[src/rtl/signed_vector_scale.sv]
// signed_vector_scale: multiplies a packed sign-magnitude Q8.10 vector {x, y, z}
// by a sign-magnitude Q8.10 scalar, one component per cycle through a single
// shared 18x18 magnitude multiplier. Results saturate per component and never
// carry a negative zero.
module signed_vector_scale (
    input  logic        clk,
    input  logic        rst_n,
    input  logic        in_valid,
    output logic        in_ready,
    input  logic [56:0] in_vector,
    input  logic [18:0] in_scalar,
    output logic        out_valid,
    input  logic        out_ready,
    output logic [56:0] out_vector,
    output logic [2:0]  out_ovf,
    output logic        busy
);

    typedef enum logic [2:0] {
        IDLE  = 3'd0,
        MUL_X = 3'd1,
        MUL_Y = 3'd2,
        MUL_Z = 3'd3,
        DONE  = 3'd4
    } state_t;

    state_t      state;
    state_t      state_next;

    // Operand registers, captured on the accept edge so upstream is free afterwards
    logic [56:0] op_vector;
    logic [18:0] op_scalar;

    // Shared datapath signals
    logic [18:0] cur_comp;
    logic [35:0] product;
    logic [25:0] quot;
    logic        sat;
    logic [17:0] res_mag;
    logic        res_sign;

    // State register
    always_ff @(posedge clk or negedge rst_n) begin
        if (!rst_n) begin
            state <= IDLE;
        end else begin
            state <= state_next;
        end
    end

    // Next-state logic and handshake outputs
    always_comb begin
        state_next = state;
        in_ready   = 1'b0;
        out_valid  = 1'b0;
        busy       = 1'b1;
        unique case (state)
            IDLE: begin
                in_ready = 1'b1;
                busy     = 1'b0;
                if (in_valid) begin
                    state_next = MUL_X;
                end
            end
            MUL_X: state_next = MUL_Y;
            MUL_Y: state_next = MUL_Z;
            MUL_Z: state_next = DONE;
            DONE: begin
                out_valid = 1'b1;
                if (out_ready) begin
                    state_next = IDLE;
                end
            end
            default: state_next = IDLE;
        endcase
    end

    // Select the component for the current multiply state
    always_comb begin
        cur_comp = op_vector[18:0];
        case (state)
            MUL_X:   cur_comp = op_vector[56:38];
            MUL_Y:   cur_comp = op_vector[37:19];
            default: cur_comp = op_vector[18:0];
        endcase
    end

    // Magnitude multiply, truncate to Q8.10, saturate, and fix up the sign
    always_comb begin
        product  = {18'b0, cur_comp[17:0]} * {18'b0, op_scalar[17:0]};
        quot     = 26'(product >> 10);
        sat      = |quot[25:18];
        res_mag  = sat ? '1 : quot[17:0];
        // a zero magnitude always goes out as +0
        res_sign = (res_mag != '0) && (cur_comp[18] ^ op_scalar[18]);
    end

    // Operand capture and per-component result write-back
    always_ff @(posedge clk or negedge rst_n) begin
        if (!rst_n) begin
            op_vector  <= '0;
            op_scalar  <= '0;
            out_vector <= '0;
            out_ovf    <= '0;
        end else begin
            case (state)
                IDLE: begin
                    if (in_valid) begin
                        op_vector <= in_vector;
                        op_scalar <= in_scalar;
                    end
                end
                MUL_X: begin
                    out_vector[56:38] <= {res_sign, res_mag};
                    out_ovf[2]        <= sat;
                end
                MUL_Y: begin
                    out_vector[37:19] <= {res_sign, res_mag};
                    out_ovf[1]        <= sat;
                end
                MUL_Z: begin
                    out_vector[18:0]  <= {res_sign, res_mag};
                    out_ovf[0]        <= sat;
                end
                default: ;
            endcase
        end
    end

endmodule

[config.mk]
export PLATFORM = ihp-sg13g2
export DESIGN_NAME = signed_vector_scale
export DESIGN_NICKNAME = d
export VERILOG_FILES = /design/src/rtl/signed_vector_scale.sv
export SDC_FILE = /design/constraint.sdc
export NUM_CORES = 1
export LEC_CHECK = 0
export BUFFER_PORTS_ARGS = -buffer_cell sg13g2_buf_2
export CORE_AREA = 25 25 252 345
export CTS_CLUSTER_SIZE = 5
export DETAILED_ROUTE_END_ITERATION = 12
export DIE_AREA = 0 0 277 370
export GPL_TIMING_DRIVEN = 0
export MAX_ROUTING_LAYER = Metal4
export PLACE_DENSITY = 0.78
export SYNTH_ARGS = -nofsm -noshare
export SYNTH_HDL_FRONTEND = slang
export SYNTH_SLANG_ARGS = --single-unit
[constraint.sdc]
create_clock -name clk -period 8.8 [get_ports clk]
set_clock_uncertainty 0.2 [all_clocks]
set_input_delay 0.88 -clock clk [delete_from_list [all_inputs] [get_ports clk]]
set_output_delay 0.88 -clock clk [all_outputs]
set_load 0.02 [all_outputs]
==> results of run 1 <==
## cell type report
type                    count  share of cell area [%]
clock buffers              49                    4.63
plain buffers             502                    9.74
clock inverters            11                   0.125
repair buffers            297                    5.03
multi-input cells        2980                    65.7
flip-flops and latches    139                    14.2
inverters                  53                   0.601
## metal layers
metal / vias to the layer above / track usage (%) / wire, um
Metal3: 1611 / 21.0 / 47300
Metal2: 12491 / 36.0 / 53500
Metal4: 0 / 2.38 / 15500
Metal5: - / - / 0
Metal1: 13301 / - / -
## Yosys cell counts
cell type and n:
nand2_1 439, o21ai_1 359, xnor2_1 345, buf_1 316
nand3_1 229, nor2_1 209, a21oi_1 161, xor2_1 143
dfrbpq_1 139, nand4_1 114, buf_2 113, a22oi_1 107
or2_1 100, mux2_1 99, a21o_1 98, and2_1 96
and3_1 78, nand2b_1 74, a221oi_1 54, inv_1 53
nor2b_1 51, buf_4 50, nor3_1 45, or3_1 38
and4_1 36, nand3b_1 34, nor4_1 24, buf_8 19
nor3_2 11, a21oi_2 8, or4_1 8, a21o_2 4
and3_2 4, buf_16 4, nor2_2 4, nor4_2 4
nand2_2 2, and2_2 1, mux2_2 1
## path summary, 6_finish.rpt
check | start | to | slack [ns]
max | state[2] | out_vector[24] | 1.94
min reg2reg | out_vector[22] | out_vector[22] | 0.08
min in group asynchronous | rst_n | out_vector[50] | 0.81
max in group asynchronous | rst_n | out_vector[0] | 6.75
max reg2reg | state[2] | out_vector[24] | 1.94
min | out_vector[22] | out_vector[22] | 0.08
## registers in the layout (all words and copies together), names as in the netlist
signal / flops
op_scalar: 19
state: 3
op_vector: 57
out_ovf: 3
out_vector: 57
## stage by stage
stage          hold slack (ns)  setup slack [ns]  area (um2)
2_1_floorplan           0.0991              4.35       43300
3_3_place_gp            0.0701              3.33       44600
3_5_place_dp            0.0755              2.07       45700
4_1_cts                 0.0821              1.98       48000
5_1_grt                 0.0892              1.46       48000
6_report                0.0790              1.94       48000
## cell families (layout without fill, tap and decap cells)
group	Yosys count	after routing	share of synthesized area, %
AND/OR/NAND/NOR	1601	1601	33.6
flip-flops	139	139	15.7
multiplexers	100	100	4.20
AO/OA/AOI/OAI	791	791	18.7
buffers and inverters	555	912	11.5
XOR/XNOR	488	488	16.4
## critical path: cells and delay by family (launching register included)
| kind | cells | cell delay (ns) |
|---|---|---|
| xor+xnor | 3 | 0.67 |
| buf+inv | 18 | 2.54 |
| mux | 1 | 0.17 |
| flops | 1 | 0.18 |
| compound gates | 7 | 1.04 |
| simple gates | 13 | 1.92 |
==> out/summary.txt, run 1 <==
CTS buffer count: 49
post-CTS sizing: 0
synth-to-layout area growth: 10.8%
Clk Latency, worst-skew pair: 0.29 ns
nature of the critical path startpoint: flop
YS warnings: 1
Critical Path RT: 8.76 ns
count of cell types in the netlist: 39
DP Cell Count: 3971
hold path cells: 2
port buffer count: 142
commonest non-fill, non-tap cell in the layout: buf_1
Worst-path clk slew: 0.02 ns
run status: complete, but fails checks
Site Rows: 84
final cell count without fillers: 4031
initial antenna violation count: 0
GRT Total Usage: 19.9%
FF+latch area: 6810 um2
Die X: 277 um
DRC Markers: 0
antenna cells: 0
Chip Height: 370 um
WL final: 116000 um
hold buffers post-CTS: 0
max-fanout violation count: 1
largest net degree at the start of global routing: 17
clk sinks: 139
RSZ-0062 raised after global routing: false
sequential area share after synthesis: 15.7%
Hold Path Class: reg2reg
total gr overflow: 0
Routed Antenna Nets: 0
period utilisation layout: 77.9%
dpl hpwl: 96700 um
share of Yosys cell area claimed by the top area cell type: 15.7%
Post-Syn Area: 43300 um2
Yosys reg bits: 139
Max stage delay cell, worst path: o21ai_1
fill cell count: 3902
core area: 71900 um2
max cap viols: 0
post-CTS setup buffers: 0
first-pass GRT wire length: 172000 um
WL/cell: 28.9 um
ranking of synthesized cells by area: dfrbpq_1, xnor2_1, o21ai_1
failing checks: max-fanout violations
die area: 102000 um2
CP arrival: 6.82 ns
Max Fclk: 0.146 GHz
vias: 27403
final hold viol count: 0
Multi-input gate area: 31500 um2
worst slew pin tran: 0.481 ns
Ports: 143
Post-Syn Area per Cell: 11.8 um2
vias in the first global route: 24894
Worst setup EP type: flop
Longest Clk Path Bufs: 3
r2r worst-path depth: 42
cell taking the most area after synthesis: dfrbpq_1
drt pass-1 iters: 7
syn nets: 3754
setup TNS: 0 ns
Post-Synthesis Cells: 3674
Starting Density: 60.2%
Final Core Density: 66.7%
crit-path max cell delay: 0.30 ns
share of cells above drive strength 1: 10.3%
critical setup path kind: reg2reg
fin nets: 4102
most frequent cells in the layout: buf_1, nand2_1, o21ai_1
Critical Path Fanout Max: 8
max_slew headroom: 80.8%
# setup viols final: 0
Root Driver: buf_16
via/cell ratio: 6.80
Starting DRT DRC Count: 2486
min Tclk post-route: 6.86 ns
H-tree lvl count: 5
Tap Cells: 0
CTS tree: done
max-slew violations: 0
GPL Wtd Cong: 0.738
Power of run 1 is left out: the tool's default activity adds up to more than one toggle a clock period on the data nets, which glitch-free logic cannot reach.
==> inputs of run 2 (changes only) <==
==> config.mk (replaced) <==
export PLATFORM = ihp-sg13g2
export DESIGN_NAME = signed_vector_scale
export DESIGN_NICKNAME = d
export VERILOG_FILES = /design/src/rtl/signed_vector_scale.sv
export SDC_FILE = /design/constraint.sdc
export NUM_CORES = 1
export LEC_CHECK = 0
export ABC_AREA = 1
export BUFFER_PORTS_ARGS = -buffer_cell sg13g2_buf_2
export CORE_AREA = 25 25 223 305
export CTS_CLUSTER_SIZE = 5
export DETAILED_ROUTE_END_ITERATION = 12
export DIE_AREA = 0 0 248 330
export GPL_TIMING_DRIVEN = 0
export MAX_ROUTING_LAYER = Metal4
export PLACE_DENSITY = 0.8
export SYNTH_ARGS = -nofsm -noshare
export SYNTH_HDL_FRONTEND = slang
export SYNTH_SLANG_ARGS = --single-unit
==> constraint.sdc (replaced) <==
create_clock -name clk -period 5.5 [get_ports clk]
set_clock_uncertainty 0.2 [all_clocks]
set_input_delay 0.55 -clock clk [delete_from_list [all_inputs] [get_ports clk]]
set_output_delay 0.55 -clock clk [all_outputs]
set_load 0.02 [all_outputs]
==> out/summary.txt, run 2 <==
Yosys reg bits: 139 (unchanged)
final worst slack: -0.0225 ns (-1.96 ns)
GRT Total Usage: 17.0% (-2.9 points)
initial antenna violation count: 0 (unchanged)
post-route design area: 37000 um2 (-23%)
Metal2 GRT Util: 31.5% (-4.5 points)
DRC Markers: 0 (unchanged)
# setup viols final: 10 (+10)
Final Core Density: 68.0% (+1.3 points)
GR Util Metal3: 17.0% (-4.0 points)
Max Fclk: 0.181 GHz (+24%)
max cap viols: 0 (unchanged)
CTS tree: done
via/cell ratio: 6.00 (-12%)
synth cell count leaders: nand2_1, nor2_1, xor2_1
crit-path max cell delay: 0.21 ns (-0.09 ns)
setup TNS: -0.0588 ns (-0.0588 ns)
WL final: 79000 um (-32%)
commonest non-fill, non-tap cell in the layout: nand2_1
Tap Cells: 0 (unchanged)
antenna cells: 0 (unchanged)
Ports: 143 (unchanged)
max_slew headroom: 85.8% (+5.0 points)
max-slew violations: 0 (unchanged)
Worst setup EP type: flop
H-tree lvl count: 5 (unchanged)
Clk Latency, worst-skew pair: 0.38 ns (+0.09 ns)
nature of the critical path startpoint: flop
Post-Synthesis Cells: 2650 (-28%)
min Tclk post-route: 5.52 ns (-1.34 ns)
Critical Path RT: 5.54 ns (-3.22 ns)
Routed Antenna Nets: 0 (unchanged)
WL/cell: 25.4 um (-12%)
Max stage delay cell, worst path: dfrbpq_2
critical setup path kind: reg2reg
pre-CTS WS: -1.26 ns (-3.33 ns)
Metal4 wire len: 9830 um (-37%)
most common cell in the netlist: nand2_1
Die X: 248 um (-10%)
run status: complete, but fails checks
WL Metal3: 30000 um (-37%)
first-pass GRT wire length: 117000 um (-32%)
Main synth FF type: dfrbpq_1
Hold Path Sink: op_vector[18]
GR Util Metal4: 2.39% (+0.011 points)
biggest regs: op_vector: 57 flops, out_vector: 57 flops, op_scalar: 19 flops
vias in the first global route: 17195 (-31%)
min-delay src: op_vector[18]
port buffer count: 142 (unchanged)
Site Rows: 73 (-13%)
worst slew pin tran: 0.357 ns (-0.124 ns)
largest net degree at the start of global routing: 17 (unchanged)
sequential area share after synthesis: 21.7% (+5.9 points)
Starting Density: 57.7% (-2.5 points)
Root Driver: buf_8
dpl hpwl: 63600 um (-34%)
hold path cells: 2 (unchanged)
r2r worst-path depth: 55 (+31%)
CP arrival: 5.56 ns (-1.26 ns)
Chip Height: 330 um (-11%)
RSZ-0062 raised after global routing: true
count of cell types in the netlist: 33 (-15%)
fill cell count: 2738 (-30%)
total gr overflow: 0 (unchanged)
share of Yosys cell area claimed by the top area cell type: 21.7% (+5.9 points)
r2r setup slk: -0.02 ns (-1.96 ns)
ranking of synthesized cells by area: dfrbpq_1, xor2_1, nand2_1
Reg-to-Reg End: out_vector[13]
max-fanout violation count: 1 (unchanged)
Starting DRT DRC Count: 1350 (-46%)
area of placed instances: 33500 um2 (-27%)
FF-to-FF Start: state[2]
cell taking the most area after synthesis: dfrbpq_1
WP buf/inv: 12 (-6)
die area: 81800 um2 (-20%)
share of cells above drive strength 1: 15.6% (+5.3 points)
cell family with most CP delay: simple AND/OR/NAND/NOR gates
drt pass-1 iters: 5 (-2)
vias: 18681 (-32%)
GPL Wtd Cong: 0.695 (-5.7%)
core area: 54400 um2 (-24%)
Hold Path Class: reg2reg
synth-to-layout area growth: 17.8%
Post-Syn Area: 31400 um2 (-27%)
Longest Clk Path Bufs: 3 (unchanged)
YS warnings: 1 (unchanged)
period utilisation layout: 100% (+22 points)
Critical Path Fanout Max: 6 (-2)
failing checks: max-fanout violations, negative setup slack
grt peak-use layer: Metal2
syn nets: 2730 (-27%)
Metal2 WL: 39100 um (-27%)
CP most frequent cell: nand2_2
final hold viol count: 0 (unchanged)
clk sinks: 139 (unchanged)
most frequent cells in the layout: nand2_1, nor2_1, xor2_1
Worst-path clk slew: 0.02 ns (about the same)
Post-Syn Area per Cell: 11.9 um2 (+0.61%)
CTS buffer count: 49 (unchanged)
fin nets: 3183 (-22%)
## run 2: cell types whose count changed in the layout (fill, tap and decap cells not counted), moves of 97 or more
cell / change
nand3_1: -106
nand4_1: -112
xor2_1: +140
or2_1: -97
inv_1: +119
buf_1: -196
o21ai_1: -325
xnor2_1: -115
nor2_1: +117
## run 2: through the flow
step / hold WS (ns) / std cells
CTS: 0.0934 / 3039
floorplan: 0.0692 / 2650
global placement: 0.0830 / 2792
global route: 0.109 / 3112
finish: 0.0951 / 3112
detailed placement: 0.0865 / 2895
## run 2: worst reg2reg max path: cells and delay by family (launching register included)
kind                   cells  stage delay, ns
buffers and inverters     12            1.03
flip-flops                 1            0.21
AND/OR/NAND/NOR           31            2.23
AO/OA/AOI/OAI              1            0.09
XOR/XNOR                  11            1.66
## run 2: how the worst max path moves through the flow
stage	from	end	slack [ns]	cells after the start
floorplan	state[1]	out_vector[17]	0.90	45
global placement	state[1]	out_vector[18]	-0.22	42
detailed placement	state[1]	out_vector[0]	-1.26	48
CTS	state[1]	out_vector[3]	0.02	55
global route	state[2]	out_vector[1]	-0.50	62
finish	state[2]	out_vector[13]	-0.02	55
## run 2: timing repair
item	CTS	global route
hold buffers	0	0
hold endpoints to repair	0	0
setup buffers	84	75
gates resized for setup	108	71
endpoints found under the setup margin	60	60
pin swaps	77	91
## run 2: kinds of logic after synthesis
kind of cell | Yosys count | share of synthesized area (%)
AO/OA/AOI/OAI | 336 | 10.9
XOR/XNOR | 513 | 23.7
buffers and inverters | 280 | 6.50
flip-flops | 139 | 21.7
multiplexers | 57 | 3.29
AND/OR/NAND/NOR | 1325 | 33.9
## run 2: metal layers
layer / share of wire (%) / up-vias
Metal4: 12 / 0
Metal5: 0 / -
Metal2: 50 / 8296
Metal3: 38 / 1044
Metal1: - / 9341
## run 2: layout make-up
| class | instances | area [um2] | share of cell area [%] |
|---|---|---|---|
| buffer | 91 | 960 | 2.59 |
| clock buffer | 49 | 1500 | 4.06 |
| clock inverter | 11 | 59.9 | 0.162 |
| inverter | 187 | 1090 | 2.94 |
| multi-input combinational | 2231 | 22900 | 62.0 |
| sequential | 139 | 6810 | 18.4 |
| timing repair buffer | 404 | 3650 | 9.86 |
Power of run 2 is left out for the same reason.
==> inputs of run 3 (changes only) <==
--- a/config.mk
+++ b/config.mk
@@ -12,6 +12,7 @@
 export DETAILED_ROUTE_END_ITERATION = 12
 export DIE_AREA = 0 0 248 330
 export GPL_TIMING_DRIVEN = 0
+export HOLD_SLACK_MARGIN = 0.15
 export MAX_ROUTING_LAYER = Metal4
 export PLACE_DENSITY = 0.8
 export SYNTH_ARGS = -nofsm -noshare
==> out/summary.txt, run 3 (synthesis gave the netlist of run 2 again) <==
WL final: 91200 um (+15%)
Worst setup EP type: flop
Fin Hold WS: 0.160 ns (+0.0648 ns)
crit-path max cell delay: 0.19 ns (-0.02 ns)
Site Rows: 73 (unchanged)
synth-to-layout area growth: 26.1%
via/cell ratio: 6.26 (+4.3%)
Routed Antenna Nets: 0 (unchanged)
final hold viol count: 0 (unchanged)
Ports: 143 (unchanged)
CP arrival: 5.64 ns (+0.08 ns)
share of cells above drive strength 1: 15.5% (-0.17 points)
port buffer count: 142 (unchanged)
Worst-path clk slew: 0.03 ns (about the same)
CTS tree: done
RSZ-0062 raised after global routing: true
Starting Density: 57.7% (unchanged)
nature of the critical path startpoint: flop
Root Driver: buf_8
run status: complete, but fails checks
min Tclk post-route: 5.60 ns (+0.0738 ns)
dpl hpwl: 63600 um (unchanged)
Tap Cells: 0 (unchanged)
max cap viols: 0 (unchanged)
Critical Path RT: 5.55 ns (about the same)
clk sinks: 139 (unchanged)
Clk Latency, worst-skew pair: 0.38 ns (about the same)
antenna cells: 0 (unchanged)
most frequent cells in the layout: nand2_1, nor2_1, xor2_1
CP most frequent cell: nand2_2
CTS buffer count: 49 (unchanged)
Die X: 248 um (unchanged)
max-slew violations: 0 (unchanged)
period utilisation layout: 102% (+1.3 points)
failing checks: max-fanout violations, negative setup slack
DRC Markers: 0 (unchanged)
Max Fclk: 0.179 GHz (-1.3%)
GPL Wtd Cong: 0.695 (unchanged)
vias in the first global route: 18141 (+5.5%)
DP Cell Count: 2895 (unchanged)
GRT Total Usage: 18.6% (+1.7 points)
initial antenna violation count: 0 (unchanged)
setup TNS: -2.44 ns (-2.38 ns)
Hold Path Class: reg2reg
core area: 54400 um2 (unchanged)
worst slew pin tran: 0.360 ns (+0.00371 ns)
biggest regs: op_vector: 57 flops, out_vector: 57 flops, op_scalar: 19 flops
final cell count without fillers: 3262 (+4.8%)
H-tree lvl count: 5 (unchanged)
critical setup path kind: reg2reg
commonest non-fill, non-tap cell in the layout: nand2_1
drt pass-1 iters: 7 (+2)
Longest Clk Path Bufs: 3 (unchanged)
WL/cell: 28.0 um (+10%)
vias: 20430 (+9.4%)
Chip Height: 330 um (unchanged)
Starting DRT DRC Count: 1777 (+32%)
final worst slack: -0.0963 ns (-0.0738 ns)
Final Core Density: 72.8% (+4.8 points)
Critical Path Fanout Max: 8 (+2)
die area: 81800 um2 (unchanged)
largest net degree at the start of global routing: 17 (unchanged)
max-fanout violation count: 1 (unchanged)
total gr overflow: 0 (unchanged)
# setup viols final: 44 (+34)
fin nets: 3333 (+4.7%)
Max stage delay cell, worst path: dfrbpq_1
first-pass GRT wire length: 128000 um (+9.2%)
max_slew headroom: 85.6% (-0.15 points)
[run 3: cell count changes in the layout (fill, tap and decap cells not counted), sizes merged]
| cell | delta |
|---|---|
| dlygate4sd3 | +151 |
| buf | -1 |
[run 3: per-stage QoR]
stage,setup slack (ns),instance area (um2)
2_1_floorplan,0.905,31400
3_3_place_gp,-0.217,32700
3_5_place_dp,-1.26,33500
4_1_cts,0.0219,38400
5_1_grt,-0.555,39600
6_report,-0.0963,39600
[run 3: worst max-delay path, delay by kind of cell (launching register included)]
| family | cells | cell delay (ns) |
|---|---|---|
| buffers and inverters | 14 | 1.21 |
| and+or+nand+nor | 30 | 2.37 |
| DFF | 1 | 0.19 |
| AOI/OAI and AO/OA | 3 | 0.36 |
| xor gates and xnor gates | 8 | 1.17 |
[run 3: repair_timing]
action,in CTS,in global routing
hold buffers,143,8
gates resized for setup,108,94
setup endpoints to repair,60,60
hold endpoints to repair,125,8
gates cloned,0,0
pin swaps,77,103
setup buffers,84,74
[run 3: area by class of cell]
class / count / area (um2)
clock buffers: 49 / 1500
clock inverters: 11 / 59.9
inverters: 187 / 1090
multi-input cells: 2231 / 23000
plain buffers: 91 / 1010
repair buffers: 554 / 6170
flip-flops and latches: 139 / 6810
fillers: 2432 / 14800
[run 3: per-layer routing]
metal   up-vias  global-route usage (%)  part of all wire, %  wire length [um]
Metal1     9669                       -                    -                 -
Metal2     9196                    35.4                   48             43900
Metal3     1565                    17.8                   36             32800
Metal4        0                    2.90                   16             14500
Metal5        -                       -                    0                 0
[run 3: path summary, 6_finish.rpt]
| check | startpoint | endpoint | slack [ns] | cells after the start |
|---|---|---|---|---|
| hold / removal | out_vector[34] | out_vector[34] | 0.16 | 2 |
| max in group asynchronous | rst_n | op_vector[22] | 3.61 | 6 |
| setup / recovery | state[0] | out_vector[13] | -0.1 | 55 |
| setup reg to reg | state[0] | out_vector[13] | -0.1 | 55 |
| hold reg to reg | out_vector[34] | out_vector[34] | 0.16 | 2 |
| min in group asynchronous | rst_n | out_vector[52] | 0.63 | 3 |
Power of run 3 is left out for the same reason.
